==> config.mk <==
export PLATFORM = ihp-sg13g2
export DESIGN_NAME = mem_access_stage
export DESIGN_NICKNAME = d
export VERILOG_FILES = /design/src/rtl/mem_access_stage.sv
export SDC_FILE = /design/constraint.sdc
export NUM_CORES = 1
export LEC_CHECK = 0
export BUFFER_PORTS_ARGS = -buffer_cell sg13g2_buf_2
export CAP_MARGIN = 20
export CELL_PAD_IN_SITES_DETAIL_PLACEMENT = 1
export CELL_PAD_IN_SITES_GLOBAL_PLACEMENT = 1
export CORE_ASPECT_RATIO = 0.7
export CORE_UTILIZATION = 34
export DETAILED_ROUTE_END_ITERATION = 7
export GPL_TIMING_DRIVEN = 0
export HOLD_SLACK_MARGIN = 0.12
export MAX_ROUTING_LAYER = Metal4
export PLACE_DENSITY_LB_ADDON = 0.1
export SYNTH_ARGS = -nofsm -noshare
export SYNTH_HDL_FRONTEND = slang
export SYNTH_SLANG_ARGS = --single-unit
==> constraint.sdc <==
create_clock -name clk -period 1.6 [get_ports clk]
set_input_delay 0.32 -clock clk [delete_from_list [all_inputs] [get_ports clk]]
set_output_delay 0.32 -clock clk [all_outputs]
set_load 0.01 [all_outputs]
==> src/rtl/mem_access_stage.sv <==
// MEM stage: load/store over a ready-based data-memory handshake, with lane sizing,
// load extension, timeout abort and MEM/WB register. Optional counters: MEM_PERF_CNT_EN.
module mem_access_stage #(
    parameter int TIMEOUT = 16,
    parameter int CNT_W   = 32
) (
    input  logic             clk,
    input  logic             rst_n,
    input  logic             RegWriteM,
    input  logic             ResultSrcM,
    input  logic             MemWriteM,
    input  logic [31:0]      ALUResultM,
    input  logic [31:0]      WriteDataM,
    input  logic [4:0]       RdM,
    input  logic [2:0]       funct3M,
    output logic             dmem_req,
    output logic             dmem_we,
    output logic [31:0]      dmem_addr,
    output logic [31:0]      dmem_wdata,
    output logic [3:0]       dmem_be,
    input  logic             dmem_ready,
    input  logic [31:0]      dmem_rdata,
    output logic             stall_m,
    output logic             RegWriteW,
    output logic             ResultSrcW,
    output logic [31:0]      ALUResultW,
    output logic [31:0]      ReadDataW,
    output logic [4:0]       RdW,
    output logic             misaligned_w,
    output logic             bus_err_w,
    output logic [CNT_W-1:0] perf_acc,
    output logic [CNT_W-1:0] perf_stall,
    output logic             fsm_state_o
);
    typedef enum logic {S_IDLE = 1'b0, S_WAIT = 1'b1} state_t;

    localparam int          TW    = $clog2(TIMEOUT);
    localparam logic [TW-1:0] TLAST = TW'(TIMEOUT - 1);

    state_t        state_q, state_d;
    logic [TW-1:0] cnt_q, cnt_d;
    logic          req_c, stall_c, complete, timeout;

    logic mem_op, is_b, is_h, is_w, misaligned;
    assign mem_op     = ResultSrcM | MemWriteM;
    assign is_b       = (funct3M[1:0] == 2'b00);
    assign is_h       = (funct3M[1:0] == 2'b01);
    assign is_w       = ~is_b & ~is_h;
    assign misaligned = (is_h & ALUResultM[0]) | (is_w & (ALUResultM[1:0] != 2'b00));

    always_comb begin
        state_d  = state_q;
        cnt_d    = cnt_q;
        req_c    = 1'b0;
        stall_c  = 1'b0;
        complete = 1'b0;
        timeout  = 1'b0;
        case (state_q)
            S_IDLE: begin
                if (mem_op && !misaligned) begin
                    req_c = 1'b1;
                    if (dmem_ready) begin
                        complete = 1'b1;
                    end else begin
                        stall_c = 1'b1;
                        state_d = S_WAIT;
                        cnt_d   = TW'(1);
                    end
                end
            end
            S_WAIT: begin
                req_c = 1'b1;
                // Ready takes priority over the timeout in the same cycle.
                if (dmem_ready) begin
                    complete = 1'b1;
                    state_d  = S_IDLE;
                    cnt_d    = '0;
                end else if (cnt_q == TLAST) begin
                    timeout = 1'b1;
                    state_d = S_IDLE;
                    cnt_d   = '0;
                end else begin
                    stall_c = 1'b1;
                    cnt_d   = cnt_q + 1'b1;
                end
            end
            default: begin
                state_d = S_IDLE;
                cnt_d   = '0;
            end
        endcase
    end

    assign dmem_req    = req_c & rst_n;
    assign stall_m     = stall_c & rst_n;
    assign dmem_we     = MemWriteM & dmem_req;
    assign dmem_addr   = {ALUResultM[31:2], 2'b00};
    assign fsm_state_o = (state_q == S_WAIT);

    always_comb begin
        dmem_wdata = WriteDataM;
        dmem_be    = 4'b1111;
        if (MemWriteM) begin
            if (is_b) begin
                dmem_wdata = {4{WriteDataM[7:0]}};
                dmem_be    = 4'b0001 << ALUResultM[1:0];
            end else if (is_h) begin
                dmem_wdata = {2{WriteDataM[15:0]}};
                dmem_be    = ALUResultM[1] ? 4'b1100 : 4'b0011;
            end
        end
    end

    logic [7:0]  ld_byte;
    logic [15:0] ld_half;
    logic [31:0] ld_ext;
    always_comb begin
        case (ALUResultM[1:0])
            2'b00:   ld_byte = dmem_rdata[7:0];
            2'b01:   ld_byte = dmem_rdata[15:8];
            2'b10:   ld_byte = dmem_rdata[23:16];
            default: ld_byte = dmem_rdata[31:24];
        endcase
        ld_half = ALUResultM[1] ? dmem_rdata[31:16] : dmem_rdata[15:0];
        if (is_b)      ld_ext = {{24{~funct3M[2] & ld_byte[7]}}, ld_byte};
        else if (is_h) ld_ext = {{16{~funct3M[2] & ld_half[15]}}, ld_half};
        else           ld_ext = dmem_rdata;
    end

    // Anything other than a plain ALU op or a completed access becomes a bubble.
    logic w_pass, mis_d;
    assign w_pass = ((state_q == S_IDLE) & ~mem_op) | complete;
    assign mis_d  = (state_q == S_IDLE) & mem_op & misaligned;

    always_ff @(negedge clk or negedge rst_n) begin
        if (!rst_n) begin
            state_q      <= S_IDLE;
            cnt_q        <= '0;
            RegWriteW    <= 1'b0;
            ResultSrcW   <= 1'b0;
            ALUResultW   <= '0;
            ReadDataW    <= '0;
            RdW          <= '0;
            misaligned_w <= 1'b0;
            bus_err_w    <= 1'b0;
        end else begin
            state_q      <= state_d;
            cnt_q        <= cnt_d;
            RegWriteW    <= w_pass & RegWriteM;
            ResultSrcW   <= w_pass & ResultSrcM;
            ALUResultW   <= ALUResultM;
            ReadDataW    <= (complete & ResultSrcM) ? ld_ext : 32'h0;
            RdW          <= RdM;
            misaligned_w <= mis_d;
            bus_err_w    <= timeout;
        end
    end

`ifdef MEM_PERF_CNT_EN
    logic [CNT_W-1:0] acc_q, stl_q;
    always_ff @(negedge clk or negedge rst_n) begin
        if (!rst_n) begin
            acc_q <= '0;
            stl_q <= '0;
        end else begin
            acc_q <= acc_q + CNT_W'(complete);
            stl_q <= stl_q + CNT_W'(stall_c);
        end
    end
    assign perf_acc   = acc_q;
    assign perf_stall = stl_q;
`else
    assign perf_acc   = '0;
    assign perf_stall = '0;
`endif
endmodule

Word-level counts from Yosys, hierarchy flattened
Index checks and enable logic that the tools add are counted.
{"block": "totals", "register_bits": 78, "inputBits": 110, "output_inout_bits": 209, "word_cells": 75}
{"block": "op_classes", "addsub": 1, "n_eq_ne": 6, "n_shift": 1, "muxes": 30, "bitwise": 22, "n_reduce_logical": 6}
{"operator": "two-way mux 32 bit", "count": 6}
{"operator": "two-way mux 4 bit", "count": 8}
{"operator": "case mux 8 bit (3 select lines)", "count": 1}
{"operator": "two-way mux 16 bit", "count": 1}
{"operator": "bitwise AND 1 bit", "count": 14}
{"operator": "two-way mux 1 bit", "count": 10}
{"operator": "case mux 4 bit (2 select lines)", "count": 1}
{"operator": "case mux 1 bit (2 select lines)", "count": 3}
{"operator": "inverter 1 bit", "count": 5}
{"operator": "adder 4 x 1 -> 4 bit, second input constant", "count": 1}
{"operator": "== test 2 x 1 -> 1 bit, second input constant", "count": 2}
{"operator": "== test 4 bit, second input constant", "count": 1}
{"operator": "logical NOT 2 bit", "count": 2}
{"operator": "!= test 2 bit, second input constant", "count": 2}
{"operator": "left shift 1 x 2 -> 4 bit, first input constant", "count": 1}
{"operator": "OR 1 bit", "count": 3}
{"operator": "== test 2 bit, second input constant", "count": 1}
{"operator": "AND reduction 2 bit", "count": 1}
{"operator": "nonzero test 2 bit", "count": 1}
{"operator": "logical AND 1 bit", "count": 1}
{"operator": "logical NOT 1 bit", "count": 1}

Logic depth before layout (Yosys ltp)
{"block": "logic_depth", "ltp_word": 11, "depth_mapped": 7, "depth_no_buf": 4}

==> run metrics <==
Final ANT Viol Nets 0; clock sinks 78; slew margin rel. 91.0%; DRC violations left 0; Tightest Hold Check Type reg2reg; Synth area leader dfrbpq_1; PortBufs 252; Global Route Metal3 Usage 15.7%; total gr overflow 0; CTS tree done; CP startpoint kind flop; commonest register cell after synthesis dfrbpq_1; Detailed Route WL 27900 um; Placed Cells 762; post-synthesis simple-gate area fraction 9.81%; Setup WS pre-CTS -1.02 ns; post-synthesis xor/xnor area fraction 0.599%; Core Region 0.0211 mm^2; non-filler instance count after layout 913; R2R Setup Slk 0.02 ns; Synth Warn # 1; global routing usage on Metal2 29.8%; RR Endpoint cnt_q[3]; Cell Area, Placed 0.0103 mm^2; vias per inst 4.76; FF-to-FF Start cnt_q[2]; Die W 210 um; total CTS buffers 17; layout cell share with drive strength beyond 1 42.8%; max_cap viols 0; DR pass1 iterations 4; post-synth top area share 52.5%; largest family of logic cells by synthesized area buffers and inverters; Worst Reg-to-Reg Cells 17; GP Congestion 0.754; H-tree levels 4; cell area after layout 0.0127 mm^2; number of global-route vias before repair 4732; clock tree buffer depth 2; Clock transition at path regs 0.04 ns; CP startpoint cnt_q[2]; Most Crowded Layer GR Metal2; Worst VDD drop 8.61 mV; synthesized area 0.00727 mm^2; synthesized area per cell 17.6 um^2; crit path max fanout 2; Crit. End Element output port; Clock Latency Late Sink 0.33 ns; post-DP HPWL 20900 um; Synth area leaders dfrbpq_1, buf_1, a21oi_2; initial core utilization 34.5%; CP Class reg2out; FF+latch count, synth 78; sequential area share after synthesis 52.5%; unrepaired setup endpoints after global routing yes; GRT Overall Usage 15.2%; Metal4 Resource Use GR 0.0140%; pwr/cell area 496 mW/mm^2; Via Count 4346; cell count after synthesis 414; Well Taps 0; final setup violation count 117; post-synthesis mux area share 4.77%; max-fanout violation count 1; violated checks fanout limit, setup timing; Final Power 6310 uW; CP arrival 1.80 ns; Synth cell types 31; pin count of the biggest net entering global routing 17; Worst Tran Pin Value 0.225 ns; initial DRC count 273; die area 0.0330 mm^2; Antenna Cells 0; first-pass GRT wire length 39600 um; area grow syn2layout 75.0%; status finished, violations left; compound-gate portion of the synthesized area 15.9%; fin worst setup slack -0.518 ns; critical path data required time 1.28 ns; Setup crit end stall_m; row count 32; final hold vios 0; worst-case clock skew 0.0256 ns; Final #Nets 1023; clk root buf buf_8; P_leak 0.539 uW; Min Hold Slack 0.323 ns; post-cts hold buffer count 0; Die Height 157 um; Slew Limit Fails 0; initial antenna violation count 0; top-level I/O count 319; drt wl/cell 30.5 um
-- logic make-up (layout without fill, tap and decap cells) --
family	count (synthesis)	count (layout)
DFF	78	78
buffers and inverters	133	567
xor gates and xnor gates	3	3
and+or+nand+nor	84	84
other	1	66
muxes	18	18
AOI/OAI and AO/OA	97	97
-- power breakdown --
| part | total (uW) | switching (uW) | internal, uW |
|---|---|---|---|
| registers | 2760 | 25.2 | 2730 |
| logic | 902 | 434 | 468 |
| clock network | 2650 | 996 | 1650 |
| total | 6310 | 1460 | 4850 |
-- cell type report --
class                      instances  area, um^2
buffer                           126        1210
clock buffer                      17         749
clock inverter                    80         435
fill                            1461        8350
inverter                           6        39.9
multi-input combinational        202        2350
sequential                        78        3840
tie                               66         479
timing repair buffer             338        3630
-- worst min-delay path by stage --
stage	from	end	slack, ns	cells past startpoint
CTS	cnt_q[3]	cnt_q[3]	0.33	1
global placement	cnt_q[3]	cnt_q[3]	0.31	1
global route	cnt_q[3]	cnt_q[3]	0.34	1
finish	cnt_q[3]	cnt_q[3]	0.32	1
floorplan	cnt_q[3]	cnt_q[3]	0.30	1
detailed placement	cnt_q[3]	cnt_q[3]	0.32	1
-- placed cells by master, fill, tap and decap left out, types with 2 or more instances in the layout --
cell type	n
and2_1	4
nor2b_2	3
nand2_1	24
mux2_1	17
buf_16	32
tielo	66
o21ai_1	6
a21oi_2	34
a21o_1	20
and3_1	2
buf_4	8
nor4_2	2
a22oi_1	17
buf_8	20
nand2_2	3
or2_1	2
buf_2	269
a21o_2	2
xnor2_1	2
inv_1	84
nand3_1	2
buf_1	152
nor3_2	4
a21oi_1	17
nor2_1	13
nor2b_1	21
nor2_2	3
dfrbpq_2	9
dfrbpq_1	69
-- layer usage --
| layer | share of wire, % | wire length (um) | vias up |
|---|---|---|---|
| Metal5 | 0 | 0 | - |
| Metal1 | - | - | 2279 |
| Metal3 | 40 | 11200 | 60 |
| Metal2 | 59 | 16400 | 2007 |
| Metal4 | 0.96 | 268 | 0 |
-- per-stage QoR --
step,utilization [%],TNS [ns]
floorplan,-,-10.32
global placement,47.8,-82.27
detailed placement,48.9,-64.15
CTS,59.3,-22.31
global route,60.4,-27.61
finish,60.4,-22.43
-- Yosys cell counts, drive strengths merged (2+ instances only) --
library cell  instances
buf                 126
dfrbpq               78
a21oi                51
nand2                27
nor2b                24
a21o                 22
a22oi                17
mux2                 17
nor2                 16
inv                   7
o21ai                 6
and2                  4
nor3                  4
and3                  2
nand3                 2
nor4                  2
or2                   2
xnor2                 2
-- flip-flops by register name (all words and copies together) (netlist names) --
register and count:
cnt_q 4, ResultSrcW 1, RegWriteW 1, fsm_state_o 1, bus_err_w 1, ALUResultW 32, misaligned_w 1, ReadDataW 32
RdW 5
-- critical path: stages (launching register included) --
cell	delay (ns)
dfrbpq_2	0.19
nand3_1	0.09
buf_1	0.10
nor3_2	0.09
nor4_2	0.06
and2_1	0.08
buf_2	0.08
-- timing repair --
action,in CTS,in global routing
setup buffers,82,17
endpoints found under the setup margin,170,139
pin swaps,14,8
resized for setup,89,30
Note: power is estimated with default switching activity, not from simulation.
